File: config.mk
export PLATFORM = asap7
export DESIGN_NAME = lsu_stage_buf
export DESIGN_NICKNAME = d
export VERILOG_FILES = /design/src/rtl/lsu_pkg.sv /design/src/rtl/lsu_sat_counter.sv /design/src/rtl/lsu_stage_buf.sv
export SDC_FILE = /design/constraint.sdc
export NUM_CORES = 1
export LEC_CHECK = 0
export ABC_AREA = 1
export BUFFER_PORTS_ARGS = -buffer_cell BUFx2_ASAP7_75t_R
export CAP_MARGIN = 15
export CORE_ASPECT_RATIO = 1.2
export CORE_UTILIZATION = 40
export CORNER = TC
export CTS_CLUSTER_SIZE = 40
export DETAILED_ROUTE_END_ITERATION = 10
export PLACE_DENSITY = 0.7
export RECOVER_POWER = 100
export SYNTH_ARGS = -nofsm -noshare
export SYNTH_HDL_FRONTEND = slang
export SYNTH_SLANG_ARGS = --single-unit
File: constraint.sdc
# times in ps, capacitances in fF
create_clock -name clk -period 230 [get_ports clk]
set_input_delay 11.5 -clock clk [delete_from_list [all_inputs] [get_ports clk]]
set_output_delay 11.5 -clock clk [all_outputs]
set_load 1 [all_outputs]
File: src/rtl/lsu_pkg.sv
// LSU shared types: per-slot uop layout, access-size encodings and the NOP uop.
package lsu_pkg;

  // Immediate width carried in every uop; the stage's IMM_W parameter must match it.
  localparam int unsigned LSU_IMM_W = 12;

  localparam logic [1:0] LSU_SIZE_B = 2'd0;
  localparam logic [1:0] LSU_SIZE_H = 2'd1;
  localparam logic [1:0] LSU_SIZE_W = 2'd2;

  typedef struct packed {
    logic                 is_nop;
    logic                 is_load;
    logic                 zero_ext;
    logic [1:0]           size;
    logic [4:0]           rs1;
    logic [4:0]           rs2;
    logic [4:0]           rd;
    logic [LSU_IMM_W-1:0] imm;
  } lsu_uop_t;

  localparam lsu_uop_t LSU_UOP_NOP = lsu_uop_t'{
    is_nop:   1'b1,
    is_load:  1'b0,
    zero_ext: 1'b0,
    size:     2'd0,
    rs1:      5'd0,
    rs2:      5'd0,
    rd:       5'd0,
    imm:      '0
  };

endpackage

File: src/rtl/lsu_sat_counter.sv
// Saturating up-counter with synchronous active-high clear; sticks at all-ones.
module lsu_sat_counter #(
  parameter int unsigned CNT_W = 16
) (
  input  logic             clk,
  input  logic             rst,
  input  logic             inc,
  output logic [CNT_W-1:0] count
);

  logic [CNT_W-1:0] count_q;

  // Count while inc is high, stopping at the maximum value instead of wrapping.
  always_ff @(posedge clk) begin
    if (rst) begin
      count_q <= '0;
    end else if (inc && (count_q != {CNT_W{1'b1}})) begin
      count_q <= count_q + CNT_W'(1);
    end
  end

  assign count = count_q;

endmodule

File: src/rtl/lsu_stage_buf.sv
// LSU pipeline stage register for NUM_SLOTS parallel memory slots with valid/ready
// handshake, synchronous flush and a saturating back-pressure counter.
// Optional macro LSU_STAGE_SKID_EN adds a one-entry skid buffer so in_ready is
// driven from a flop instead of combinationally from out_ready.
module lsu_stage_buf
  import lsu_pkg::*;
#(
  parameter int unsigned NUM_SLOTS = 2,
  parameter int unsigned IMM_W     = 12,
  parameter int unsigned CNT_W     = 16
) (
  input  logic                           clk,
  input  logic                           rst,
  input  logic                           flush,
  input  logic                           in_valid,
  output logic                           in_ready,
  input  lsu_uop_t [NUM_SLOTS-1:0]       in_uop,
  output logic                           out_valid,
  input  logic                           out_ready,
  output lsu_uop_t [NUM_SLOTS-1:0]       out_uop,
  output logic [CNT_W-1:0]               stall_cnt
);

  // The uop struct lives in the package, so its immediate width is fixed there.
  if (IMM_W != LSU_IMM_W) begin : g_imm_w_mismatch
    $error("IMM_W must equal lsu_pkg::LSU_IMM_W");
  end

  localparam lsu_uop_t [NUM_SLOTS-1:0] NopBundle = {NUM_SLOTS{LSU_UOP_NOP}};

  lsu_uop_t [NUM_SLOTS-1:0] main_q, main_d;
  logic                     main_valid_q, main_valid_d;
  logic                     in_xfer, out_xfer;

  assign in_xfer  = in_valid && in_ready;
  assign out_xfer = main_valid_q && out_ready;

`ifdef LSU_STAGE_SKID_EN
  lsu_uop_t [NUM_SLOTS-1:0] skid_q, skid_d;
  logic                     skid_valid_q, skid_valid_d;

  // Accept only while the skid slot is free; purely a function of state.
  assign in_ready = !skid_valid_q;

  // Next state: flush clears both entries, skid refills main on an out transfer.
  always_comb begin
    main_d       = main_q;
    main_valid_d = main_valid_q;
    skid_d       = skid_q;
    skid_valid_d = skid_valid_q;
    if (flush) begin
      main_d       = NopBundle;
      main_valid_d = 1'b0;
      skid_d       = NopBundle;
      skid_valid_d = 1'b0;
    end else if (out_xfer) begin
      if (skid_valid_q) begin
        // in_ready was low, so no new bundle can arrive this cycle.
        main_d       = skid_q;
        skid_valid_d = 1'b0;
      end else if (in_xfer) begin
        main_d = in_uop;
      end else begin
        main_valid_d = 1'b0;
        for (int unsigned i = 0; i < NUM_SLOTS; i++) begin
          main_d[i].is_nop = 1'b1;
        end
      end
    end else if (in_xfer) begin
      if (main_valid_q) begin
        skid_d       = in_uop;
        skid_valid_d = 1'b1;
      end else begin
        main_d       = in_uop;
        main_valid_d = 1'b1;
      end
    end
  end

  // Skid storage with synchronous reset.
  always_ff @(posedge clk) begin
    if (rst) begin
      skid_q       <= NopBundle;
      skid_valid_q <= 1'b0;
    end else begin
      skid_q       <= skid_d;
      skid_valid_q <= skid_valid_d;
    end
  end
`else
  // Ready whenever main is empty or is being drained this cycle.
  assign in_ready = !main_valid_q || out_ready;

  // Next state: flush wins, then load, then drain marks every slot as a NOP.
  always_comb begin
    main_d       = main_q;
    main_valid_d = main_valid_q;
    if (flush) begin
      main_d       = NopBundle;
      main_valid_d = 1'b0;
    end else if (in_xfer) begin
      main_d       = in_uop;
      main_valid_d = 1'b1;
    end else if (out_xfer) begin
      main_valid_d = 1'b0;
      for (int unsigned i = 0; i < NUM_SLOTS; i++) begin
        main_d[i].is_nop = 1'b1;
      end
    end
  end
`endif

  // Main register with synchronous reset.
  always_ff @(posedge clk) begin
    if (rst) begin
      main_q       <= NopBundle;
      main_valid_q <= 1'b0;
    end else begin
      main_q       <= main_d;
      main_valid_q <= main_valid_d;
    end
  end

  assign out_valid = main_valid_q;
  assign out_uop   = main_q;

  lsu_sat_counter #(
    .CNT_W (CNT_W)
  ) u_stall_cnt (
    .clk   (clk),
    .rst   (rst),
    .inc   (main_valid_q && !out_ready),
    .count (stall_cnt)
  );

endmodule

==> results.md, run 1 <==
- The run finished with clean final reports.
- The wire-length estimate of the detail-placed layout is 935 µm.
- The aggregate global-route resource usage is 9.10%.
- Across the VDD grid, the largest voltage drop is 5.14 mV.
- Dividing the detail-routed wire length by the instance count gives 1.64 µm.
- Clock tree synthesis found a total of 81 sinks.
- The post-route minimum period is 227 ps.
- The final worst clock skew is 3.94 ps.
- STA classifies the critical path startpoint as a flip-flop.
- The count of vias placed by the detailed router is 4973.
- Final hold analysis gives a worst-case slack of 3.33 ps.
- The I/O pin total is 151.
- The first detailed-routing pass ran for 3 iterations.
- The synthesis warning total is 1.
- The area share of the largest cell type after synthesis is 44.4%.
- The number of max-slew violations in the final report came to 0.
- Once the floorplan was initialized, standard cells occupied 40.9% of the core.
- The switching share of total power is 26.3%.
- The path class of the tightest hold or removal check is in -> reg.
- The number of synthesized register bits is 81.
- The commonest cells after synthesis are 124 x OA21x2, 87 x INVx1, 81 x DFFHQNx1, 32 x NOR2x1, 21 x NAND2x1.
- For this run, the top clock speed supported by timing is 4.40 GHz.
- The maximum count of clock buffers along a single path is 2.
- During placement, the flow inserted port buffers numbering 150.
- Cells with a size suffix above 1 make up 67.2% of the layout.
- The data arrival time of the critical path is 279 ps.
- Dividing the final minimum period by the clock period gives 98.8%.
- The routed wire length is 1.45 mm.
- The synthesized netlist occupies a cell area of 53.2 µm².
- The average instance area after synthesis is 0.126 µm².
- The analysis attributes to cell leakage a power of 83.5 nW.
- In the routed design, unresolved DRC markers number 0.
- The share of power burned in the clock network is 29.6%.
- The clock tree synthesis step divided the H-tree into 3 levels.
- The biggest area contributor in the post-synthesis netlist is DFFHQNx1.
- The net count after synthesis is 492.
- At the pin with the least slew margin, the transition time is 127 ps.
- Clock latency on the worst-skew pair, taken at its later pin, is 64 ps.
- The part of the Yosys area used for sequential elements is 44.4%.
- Using the TritonRoute via totals, the vias-per-cell ratio works out to 5.64.
- Among all cell types in the netlist, the one instantiated most often is OA21x2.
- After routing, the total negative slack on setup checks comes to 0 ps.
- The number of standard cells after synthesis is 423.
- The internal power is 0.652 mW.
- The worst hold path begins at in_uop[60].
- The critical path is of the reg -> reg type.
- The first-pass GRT wire length is 2.16 mm.
- The sequential fraction of design power is 49.5%.
- The floorplan die width is 12.5 µm.
- The startpoint of the most critical register-to-register path is u_stall_cnt.count[1]$_SDFFE_PP0P_.
- The largest fanout of any net on the critical path is 7.
- In this run the remaining antenna-violating nets after routing total 0.
- The startpoint of the worst setup timing path is u_stall_cnt.count[1]$_SDFFE_PP0P_.
- The total count of hold-check failures in the final report is 0.
- The worst setup path is captured at a flip-flop.
- TritonCTS built the clock tree.
- Entering global routing, the biggest net connects 66 pins.
- The flip-flop cell with the highest count after synthesis is DFFHQNx1.
- The part of the total power dissipated in combinational logic is 20.9%.
- The total grt overflow is 0.
- The power density relative to cell area is 10500 nW/µm².
- TritonCTS created 9 clock buffers.
- Across the run, the number of max-cap violations was 0.
- The clock tree root buffer cell is BUFx4.
- The via count of the first global-routing pass is 4831.
- In this run the power spent charging and discharging nets is 0.233 mW.
- The net count of the finished layout is 854.
- The clock transition time at the flip-flop clock pins of the worst setup and hold paths is 26 ps.
- The async set-reset flop share out of synthesis is 0%.
- The critical path data required time is 281 ps.
- Headroom to the max-slew limit came out at 60.5%.
- The die footprint is 183 µm².
- The number of cell rows is 46.
- The global placement routability congestion is 0.535.
- The count of antenna diodes in the layout is 0.
- The unique cell type count in the Yosys netlist is 22.
- The final-report setup violation count is 0.
- In this run, the number of DRC markers left after iteration 0 of detailed routing was 44.
- After synthesis, the cell types taking the most area are DFFHQNx1 44%, OA21x2 24%, INVx1 7.2%, NOR2x1 5.3%, AOI21x1 3.7%.
- The die boundary height is 14.6 µm.
- Setup repair after global routing could not meet its margin everywhere.
- The placeable core region is 130 µm².
- The area growth from synthesis to layout is 58.0%.
[path summary, 6_finish.rpt]
path,to,slack [ps],depth (start not counted)
worst min-delay path,out_uop[60]$_SDFFE_PP0P_,3,4
worst min register to register,out_uop[31]$_SDFFE_PP1P_,69,3
worst max register to register,u_stall_cnt.count[9]$_SDFFE_PP0P_,3,7
worst max-delay path,u_stall_cnt.count[9]$_SDFFE_PP0P_,3,7
[critical path, stage by stage (launching register included)]
cell,delay [ps]
DFFHQNx1,67
NOR2x2,22
NAND2x2,22
NOR2x2,14
AOI21x1,28
BUFx6f,30
OAI21x1,13
AOI21x1,16
[cells in the final DEF, fill, tap and decap left out, drive strengths merged]
cell type  instances
XOR2               5
OAI21             13
AO21               5
NAND3              2
OA21             124
DFFHQN            81
INV               97
AND3               1
BUF              385
NOR2              34
AOI21             17
AND2               3
NOR3               1
NAND2             22
[through the flow]
stage               cells  instance area, µm²  setup slack (ps)  util, %  power, mW
finish                882                84.0              2.65     64.5      0.885
global route          882                84.0             -5.21     64.5      0.910
CTS                   832                80.2            -0.383     61.6      0.871
detailed placement    673                68.0             -2.18     52.3      0.584
global placement      673                68.0              3.47     52.3      0.583
floorplan             423                53.2             -14.9        -      0.534
[power groups by stage]
stage,Combinational [mW],Sequential (mW),Clock [mW]
6_report,0.185,0.438,0.262
5_1_grt,0.193,0.438,0.279
4_1_cts,0.168,0.438,0.265
3_5_place_dp,0.128,0.455,0
3_3_place_gp,0.127,0.455,0
2_1_floorplan,0.0786,0.455,0
[state kept, by name, summed over array words and instances (netlist names)]
| name | count |
|---|---|
| out_uop | 64 |
| out_valid | 1 |
| u_stall_cnt.count | 16 |
[layout make-up]
cell class / instances / area [µm²]
clock buffers: 11 / 1.24
clock inverters: 5 / 0.452
fillers: 608 / 46.1
inverters: 92 / 4.11
multi-input cells: 227 / 23.4
flip-flops and latches: 81 / 23.6
well taps: 92 / 2.68
repair buffers: 374 / 28.4
[cells by family (layout without fill, tap and decap cells)]
family	after synthesis	after routing	synth area share, %
AOI/OAI and AO/OA	159	159	31.2
buffers and inverters	115	482	11.6
DFF	81	81	44.4
and+or+nand+nor	63	63	11.2
xor gates and xnor gates	5	5	1.51
[timing repair]
item | in CTS | in global routing
setup buffers | 3 | 4
gates resized for setup | 1 | 5
setup endpoints to repair | 3 | 24
pin swaps | 0 | 5
endpoints found under the hold margin | 71 | 48
gates cloned | 1 | 0
hold buffers | 139 | 46
[metal layers]
metal | vias to the layer above | GRT usage (%) | wire (µm)
M7 | - | 0 | 0
M1 | 2044 | - | -
M3 | 283 | 18.9 | 713
M4 | 92 | 3.19 | 135
M5 | 0 | 3.93 | 98
M2 | 2554 | 18.3 | 501
M6 | 0 | 0 | 0
No activity file was read; power rests on OpenSTA's default activity.
==> inputs of run 2 (changes only) <==
--- a/config.mk
+++ b/config.mk
@@ -9,11 +9,11 @@
 export BUFFER_PORTS_ARGS = -buffer_cell BUFx2_ASAP7_75t_R
 export CAP_MARGIN = 15
 export CORE_ASPECT_RATIO = 1.2
-export CORE_UTILIZATION = 40
+export CORE_UTILIZATION = 45
 export CORNER = TC
 export CTS_CLUSTER_SIZE = 40
 export DETAILED_ROUTE_END_ITERATION = 10
-export PLACE_DENSITY = 0.7
+export PLACE_DENSITY = 0.77
 export RECOVER_POWER = 100
 export SYNTH_ARGS = -nofsm -noshare
 export SYNTH_HDL_FRONTEND = slang
==> run 2 against run 1 <==
Die area down 9.5%. Core utilization up 8.2 points. Setup slack better by 3.1 ps. Global-route usage up 1.1 points. Maximum frequency up 1.4%. Non-clock buffer count down 8. Design area down 0.61%. Clock skew down 0.36 ps. Hold slack better by 0.55 ps. Combinational power about the same. Critical path type unchanged. Largest power group unchanged. Highest routed layer unchanged.
==> results.md, run 2 (synthesized netlist as in run 1, its figures left out) <==
- The run finished with clean final reports.
- The total half-perimeter wirelength after legalization and detailed placement came to 896 µm (-4.2%).
- The via count of the first global-routing pass is 4816 (-0.31%).
- The die boundary height was 13.9 µm (-4.9%).
- TritonCTS built the clock tree.
- Setup repair after global routing could not meet its margin everywhere.
- The class of the tightest hold or removal check is in -> reg.
- The post-detailed-placement cell area is 68.2 µm² (+0.30%).
- Walking the worst path, the cells encountered are NOR2x1 > INVx2 > AND2x4 > BUFx6f > OA21x2 > OA21x2 > BUFx2.
- The clock transition time at the flip-flop clock pins of the worst setup and hold paths is 25 ps (about the same).
- The cell that appears most often on the critical path is OA21x2.
- The maximum count of clock buffers along a single path is 2 (unchanged).
- The floorplan die width is 11.9 µm (-4.8%).
- The DRC violation total after the first TritonRoute iteration is 98 (+120%).
- The largest fanout of any net on the critical path is 17 (+10).
- In the layout the commonest cells are 339 x BUFx2, 124 x OA21x2, 86 x INVx1.
- The class of the most critical setup path is reg -> reg.
- The standby leakage power is 83.3 nW (-0.24%).
- The clock sink total is 81 (unchanged).
- The remaining antenna violation count is 0 (unchanged).
- The clock latency at the later pin of the worst-skew pair came to 63 ps (about the same).
- The number of max-slew violations in the final report came to 0 (unchanged).
- The relative max-transition margin is 56.8% (-3.6 points).
- The die footprint is 166 µm² (-9.5%).
- The count of buffer and inverter cells on the critical path is 3 (+2).
- On the critical path, the stage with the largest delay is an instance of DFFHQNx1.
- The first-pass GRT wire length was 2.20 mm (+1.5%).
- The proportion of layout cells with a drive suffix above 1 is 67.1% (-0.080 points).
- The final worst slack is 5.80 ps (+3.15 ps).
- The total count of hold-check failures in the final report was 0 (unchanged).
- The post-route cell area is 83.5 µm² (-0.61%).
- The global placement routability congestion is 0.543 (+1.5%).
- The post-route minimum period is 224 ps (-3.15 ps).
- The ratio of routed vias to standard cells is 5.81 (+3.0%).
- The final period utilization is 97.5% (-1.4 points).
- The I/O pin total is 151 (unchanged).
- The clock tree root buffer cell is BUFx4.
- The worst setup path is launched from a flip-flop.
- The count of antenna diodes in the layout is 0 (unchanged).
- The area growth from synthesis to layout is 57.0%.
- The count of H-tree levels built during CTS is 3 (unchanged).
- The maximum clock rate was 4.46 GHz (+1.4%).
- The total of max-cap violations is 0 (unchanged).
- The count of vias placed by the detailed router was 5041 (+1.4%).
- The placeable core region came to 115 µm² (-12%).
- The routed wire length is 1.49 mm (+2.8%).
- The largest delay contributor family on the critical path is flip-flops.
- The type of element capturing the critical path is a flip-flop.
- The placement-stage worst setup slack came to -3.80 ps (-1.62 ps).
- The number of DRC violations after detailed routing came to 0 (unchanged).
- The data arrival time of the critical path is 278 ps (about the same).
- The number of buffers inserted by port buffering is 150 (unchanged).
- The stage delay of the slowest cell on the critical path was 59 ps (-7 ps).
- The most common cell after layout, fill and taps aside is BUFx2.
- The transition time of the tightest slew-check pin came to 138 ps (+11.6 ps).
- The aggregate global-route resource usage is 10.2% (+1.1 points).
- The final net count was 846 (-0.94%).
- The summed negative setup slack over all endpoints is 0 ps (unchanged).
- The average wire per cell in the routed design came to 1.72 µm (+4.5%).
- The power density relative to cell area was 10700 nW/µm² (+1.6%).
- The final worst clock skew is 3.58 ps (-0.359 ps).
- The iteration count of the initial detailed-routing pass is 3 (unchanged).
- The largest net degree at the start of global routing was 66 (unchanged).
- The number of CTS-inserted buffers is 9 (unchanged).
- The overall power consumption was 0.893 mW (+0.96%).
- The initial core utilization is 46.3% (+5.5 points).
- The worst IR drop on VDD is 6.10 mV (+19%).
- The number of cell rows is 43 (-6.5%).
- The final-report setup violation count is 0 (unchanged).
- The total grt overflow is 0 (unchanged).
- The critical path data required time was 283 ps (+2 ps).
- The flip-flop count of the largest register after layout was 64 (unchanged).
run 2: final timing paths:
path                             from                  endpoint  slack [ps]  depth (start not counted)
max            out_valid$_SDFFE_PP0P_   out_uop[7]$_SDFFE_PP0P_           6                          7
max reg2reg    out_valid$_SDFFE_PP0P_   out_uop[7]$_SDFFE_PP0P_           6                          7
min                        in_uop[53]  out_uop[53]$_SDFFE_PP0P_           4                          4
min reg2reg  out_uop[63]$_SDFFE_PP1P_  out_uop[63]$_SDFFE_PP1P_          70                          3
run 2: timing repair:
action | in CTS | in global routing
pin swaps | 0 | 11
setup endpoints to repair | 3 | 17
cloned | 0 | 1
setup buffers | 1 | 5
resized for setup | 0 | 4
endpoints found under the hold margin | 71 | 37
hold buffers | 138 | 37
run 2: worst reg2reg max path: stages, from the launching register on:
cell and delay, ps:
DFFHQNx1 59, NOR2x1 18, INVx2 12, AND2x4 28, BUFx6f 30, OA21x2 28, OA21x2 22, BUFx2 17
run 2: layout make-up:
cell class	instances	area, µm²
fillers	504	31.3
clock inverters	3	0.248
well taps	86	2.51
inverters	92	4.13
clock buffers	13	1.52
multi-input cells	227	23.5
flip-flops and latches	81	23.6
repair buffers	366	28.0
run 2: routing by layer:
| layer | GRT usage (%) | routed length (µm) | up-vias |
|---|---|---|---|
| M5 | 4.67 | 79 | 0 |
| M1 | - | - | 2028 |
| M6 | 0 | 0 | 0 |
| M7 | 0 | 0 | - |
| M3 | 21.5 | 755 | 332 |
| M4 | 3.07 | 149 | 89 |
| M2 | 20.5 | 505 | 2592 |
run 2: stage by stage:
stage                     util (%)  hold slack, ps  instances
final                         72.7            3.88        868
after global routing          72.7          -0.274        868
after global placement        59.4            38.1        670
after floorplan                  -            16.8        423
after detailed placement      59.4            38.6        670
after CTS                     69.8        -0.00513        825
run 2: power breakdown:
group          internal, mW  switching [mW]  leakage, nW
clock                 0.125           0.147         2.17
combinational         0.108          0.0745         63.1
sequential            0.433         0.00500         18.0
total                 0.666           0.227         83.3
==> inputs of run 3 (changes only) <==
--- a/config.mk
+++ b/config.mk
@@ -5,7 +5,7 @@
 export SDC_FILE = /design/constraint.sdc
 export NUM_CORES = 1
 export LEC_CHECK = 0
-export ABC_AREA = 1
+export ABC_AREA = 0
 export BUFFER_PORTS_ARGS = -buffer_cell BUFx2_ASAP7_75t_R
 export CAP_MARGIN = 15
 export CORE_ASPECT_RATIO = 1.2
==> run 3 against run 2 <==
The run now ends with setup timing unresolved. Hold slack improved by 0.29 ps. Global-route usage increased by 0.33 points. Clock power decreased by 3%. Wire length decreased by 5.8%. Non-clock buffer count decreased by 39. Core utilization decreased by 1.7 points. Flip-flop and latch count unchanged. Register-to-register slack got worse by 29 ps. Combinational power decreased by 13%. Setup slack got worse by 29 ps. Area after synthesis decreased by 5.3%. Maximum frequency decreased by 11%.
==> results.md, run 3 <==
- The final cell count without fillers is 792 (-8.8%).
- The die boundary height is 13.6 µm (-2.3%).
- The wire length on M3 was 692 µm (-8.3%).
- The stage delay of the slowest cell on the critical path came to 63 ps (+4 ps).
- The total count of hold-check failures in the final report is 0 (unchanged).
- The part of the Yosys area used for sequential elements was 46.9% (+2.5 points).
- The placeable core region is 109 µm² (-5.0%).
- The maximum clock rate came to 3.96 GHz (-11%).
- The total half-perimeter wirelength after legalization and detailed placement is 869 µm (-3.0%).
- The critical path data required time is 289 ps (+6 ps).
- The post-detailed-placement cell area was 64.3 µm² (-5.8%).
- The area share of the largest cell type after synthesis is 46.9% (+2.5 points).
- The proportion of layout cells with a drive suffix above 1 is 59.9% (-7.2 points).
- The clock sink total was 81 (unchanged).
- The clock transition time at the flip-flop clock pins of the worst setup and hold paths was 25 ps (about the same).
- The total standard cell area after synthesis is 50.3 µm² (-5.3%).
- The synthesized-area fraction occupied by and/or/nand/nor cells was 9.41% (-1.8 points).
- Walking the worst path, the cells encountered are OR5x2 > OR4x2 > BUFx6f > AO31x2 > OA211x2.
- The utilization after layout was 71.0% (-1.7 points).
- The placement-stage worst setup slack is -21.7 ps (-17.9 ps).
- The flip-flop count of the largest register after layout is 64 (unchanged).
- The class of the tightest hold or removal check is in -> reg.
- The flip-flop cell with the highest count after synthesis is DFFHQNx1.
- The initial core utilization is 46.2% (-0.16 points).
- The synthesis warning total is 1 (unchanged).
- The cell accounting for the most synthesized area is DFFHQNx1.
- The final net count is 772 (-8.7%).
- The placed cell count is 628 (-6.3%).
- The final-report setup violation count is 24 (+24).
- The final worst slack came to -22.8 ps (-28.6 ps).
- The remaining antenna violation count is 0 (unchanged).
- The library cell used most frequently in the layout, excluding fill and tap cells, is BUFx2.
- The relative max-transition margin came to 51.5% (-5.3 points).
- The data arrival time of the critical path was 312 ps (+34 ps).
- The total grt overflow was 0 (unchanged).
- The transition time of the tightest slew-check pin is 155 ps (+17.0 ps).
- The average wire per cell in the routed design is 1.77 µm (+3.2%).
- The first-pass GRT wire length is 2.18 mm (-0.87%).
- The class of the most critical setup path is reg -> reg.
- TritonCTS built the clock tree.
- The iteration count of the initial detailed-routing pass is 2 (-1).
- The post-route cell area came to 77.4 µm² (-7.2%).
- The area growth from synthesis to layout is 53.9%.
- The library cells used most frequently in the layout, excluding fill and tap cells, are 296 x BUFx2, 86 x INVx1, 81 x DFFHQNx1.
- After synthesis, the cell types taking the most area are DFFHQNx1 47%, OA211x2 15%, AO21x1 12%, INVx1 7.4%, BUFx2 4.3%.
- The maximum count of clock buffers along a single path was 2 (unchanged).
- The run finished, with violations left.
- The total of max-cap violations is 0 (unchanged).
- The number of standard cells after synthesis is 395 (-6.6%).
- The count of H-tree levels built during CTS came to 3 (unchanged).
- The ratio of routed vias to standard cells is 6.29 (+8.3%).
- The final worst clock skew is 3.96 ps (+0.380 ps).
- The unique cell type count in the Yosys netlist is 30 (+36%).
- The aggregate global-route resource usage is 10.5% (+0.33 points).
- The die footprint is 158 µm² (-4.5%).
- The DRC violation total after the first TritonRoute iteration is 119 (+21%).
- The number of filler instances in the final layout is 521 (+3.4%).
- The worst IR drop on VDD was 5.04 mV (-17%).
- The slowest stage of the critical path belongs to the cell OR5x2.
- The count of vias placed by the detailed router came to 4983 (-1.2%).
- The floorplan die width is 11.7 µm (-2.2%).
- The xor-xnor portion of the synthesized cell area is 0% (-1.5 points).
- The compound-cell area share of the yosys netlist is 31.5% (+0.31 points).
- The async set-reset flop share out of synthesis was 0% (unchanged).
- The largest net degree at the start of global routing is 66 (unchanged).
- The number of CTS-inserted buffers was 9 (unchanged).
- The number of buffers inserted by port buffering is 150 (unchanged).
- The number of max-slew violations in the final report is 0 (unchanged).
- By area, the combinational part of the netlist is dominated by compound AO/OA/AOI/OAI gates.
- The final period utilization is 110% (+12 points).
- The arithmetic-cell share of the synthesized area counting full adders, half adders and majority gates came to 0% (unchanged).
- Setup repair after global routing could not meet its margin everywhere.
- The worst setup path is launched from a flip-flop.
- The clock latency at the later pin of the worst-skew pair is 63 ps (about the same).
- The final reports fail on setup timing.
- By count the netlist is led by 85 x INVx1, 81 x DFFHQNx1, 70 x AO21x1, 64 x OA211x2, 30 x BUFx2.
- The average instance area after synthesis was 0.127 µm² (+1.4%).
- The worst setup path is captured at a flip-flop.
- The largest fanout of any net on the critical path is 7 (-10).
- On the critical path the largest part of the delay comes from simple AND/OR/NAND/NOR gates.
- The count of antenna diodes in the layout is 0 (unchanged).
- The I/O pin total is 151 (unchanged).
- The most instantiated library cell after synthesis is INVx1.
- The worst-case hold slack is 4.17 ps (+0.289 ps).
- The number of DRC violations after detailed routing is 0 (unchanged).
- The routed wire length is 1.40 mm (-5.8%).
- The number of cell rows was 42 (-2.3%).
- The total length of routed M4 wires is 154 µm (+3.4%).
- The count of buffer and inverter cells on the critical path was 1 (-2).
- The net count after synthesis is 464 (-5.7%).
- The global placement routability congestion is 0.545 (+0.48%).
- The clock tree root buffer cell is BUFx4.
- The post-route minimum period is 253 ps (+28.6 ps).
- The length of routed wiring on M2 is 480 µm (-5.0%).
- The standby leakage power is 75.9 nW (-8.8%).
- The via count of the first global-routing pass came to 4761 (-1.1%).
- The number of synthesized register bits is 81 (unchanged).
- The power density relative to cell area is 11100 nW/µm² (+3.6%).
-- run 3: path summary, 6_finish.rpt --
kind	startpoint	end	slack, ps	cells after the start
worst max register to register	u_stall_cnt.count[4]$_SDFFE_PP0P_	u_stall_cnt.count[6]$_SDFFE_PP0P_	-23	5
worst min-delay path	flush	out_uop[31]$_SDFFE_PP1P_	4	4
worst min register to register	out_uop[31]$_SDFFE_PP1P_	out_uop[31]$_SDFFE_PP1P_	70	2
worst max-delay path	u_stall_cnt.count[4]$_SDFFE_PP0P_	u_stall_cnt.count[6]$_SDFFE_PP0P_	-23	5
-- run 3: report_power, final --
group / leakage (nW) / internal (mW) / total (mW) / switching [mW]
clock: 2.00 / 0.122 / 0.263 / 0.140
sequential: 18.0 / 0.432 / 0.436 / 0.00437
combinational: 55.9 / 0.0962 / 0.160 / 0.0638
total: 75.9 / 0.650 / 0.859 / 0.208
-- run 3: through the flow --
| stage | power [mW] | TNS (ps) |
|---|---|---|
| finish | 0.859 | -266 |
| global route | 0.880 | -443 |
| CTS | 0.853 | -207 |
| detailed placement | 0.567 | -232 |
| global placement | 0.566 | -202 |
| floorplan | 0.526 | -971 |
-- run 3: what timing repair did --
action                                  in CTS  in global routing
hold buffers                               130                  1
endpoints found under the hold margin       70                  1
pin swaps                                   11                  4
endpoints found under the setup margin      17                 24
setup buffers                                3                  8
resized for setup                            7                 16
cloned                                       1                  5
-- run 3: area by class of cell --
class / count / area (µm²) / area share [%]
timing repair buffer: 327 / 25.2 / 32.5
sequential: 81 / 23.6 / 30.5
multi-input combinational: 197 / 20.7 / 26.7
inverter: 86 / 3.79 / 4.90
tap: 84 / 2.45 / 3.16
clock buffer: 15 / 1.62 / 2.09
clock inverter: 1 / 0.0729 / 0.0941
timing repair inverter: 1 / 0.0437 / 0.0565
-- run 3: cells by family (layout without fill, tap and decap cells) --
family,after synthesis,count (layout)
compound gates,151,151
buf+inv,117,430
flops,81,81
simple gates,46,46
-- run 3: worst register-to-register path, stage by stage, from the launching register on --
cell and delay (ps):
DFFHQNx1 56, OR5x2 63, OR4x2 50, BUFx6f 26, AO31x2 22, OA211x2 33
-- run 3: metal layers --
metal,global-route usage [%],vias to the layer above,part of all wire [%]
M7,0,-,0
M5,4.32,2,5.3
M2,22.1,2531,34
M6,0,0,0
M4,3.47,101,11
M1,-,1956,-
M3,21.5,393,49
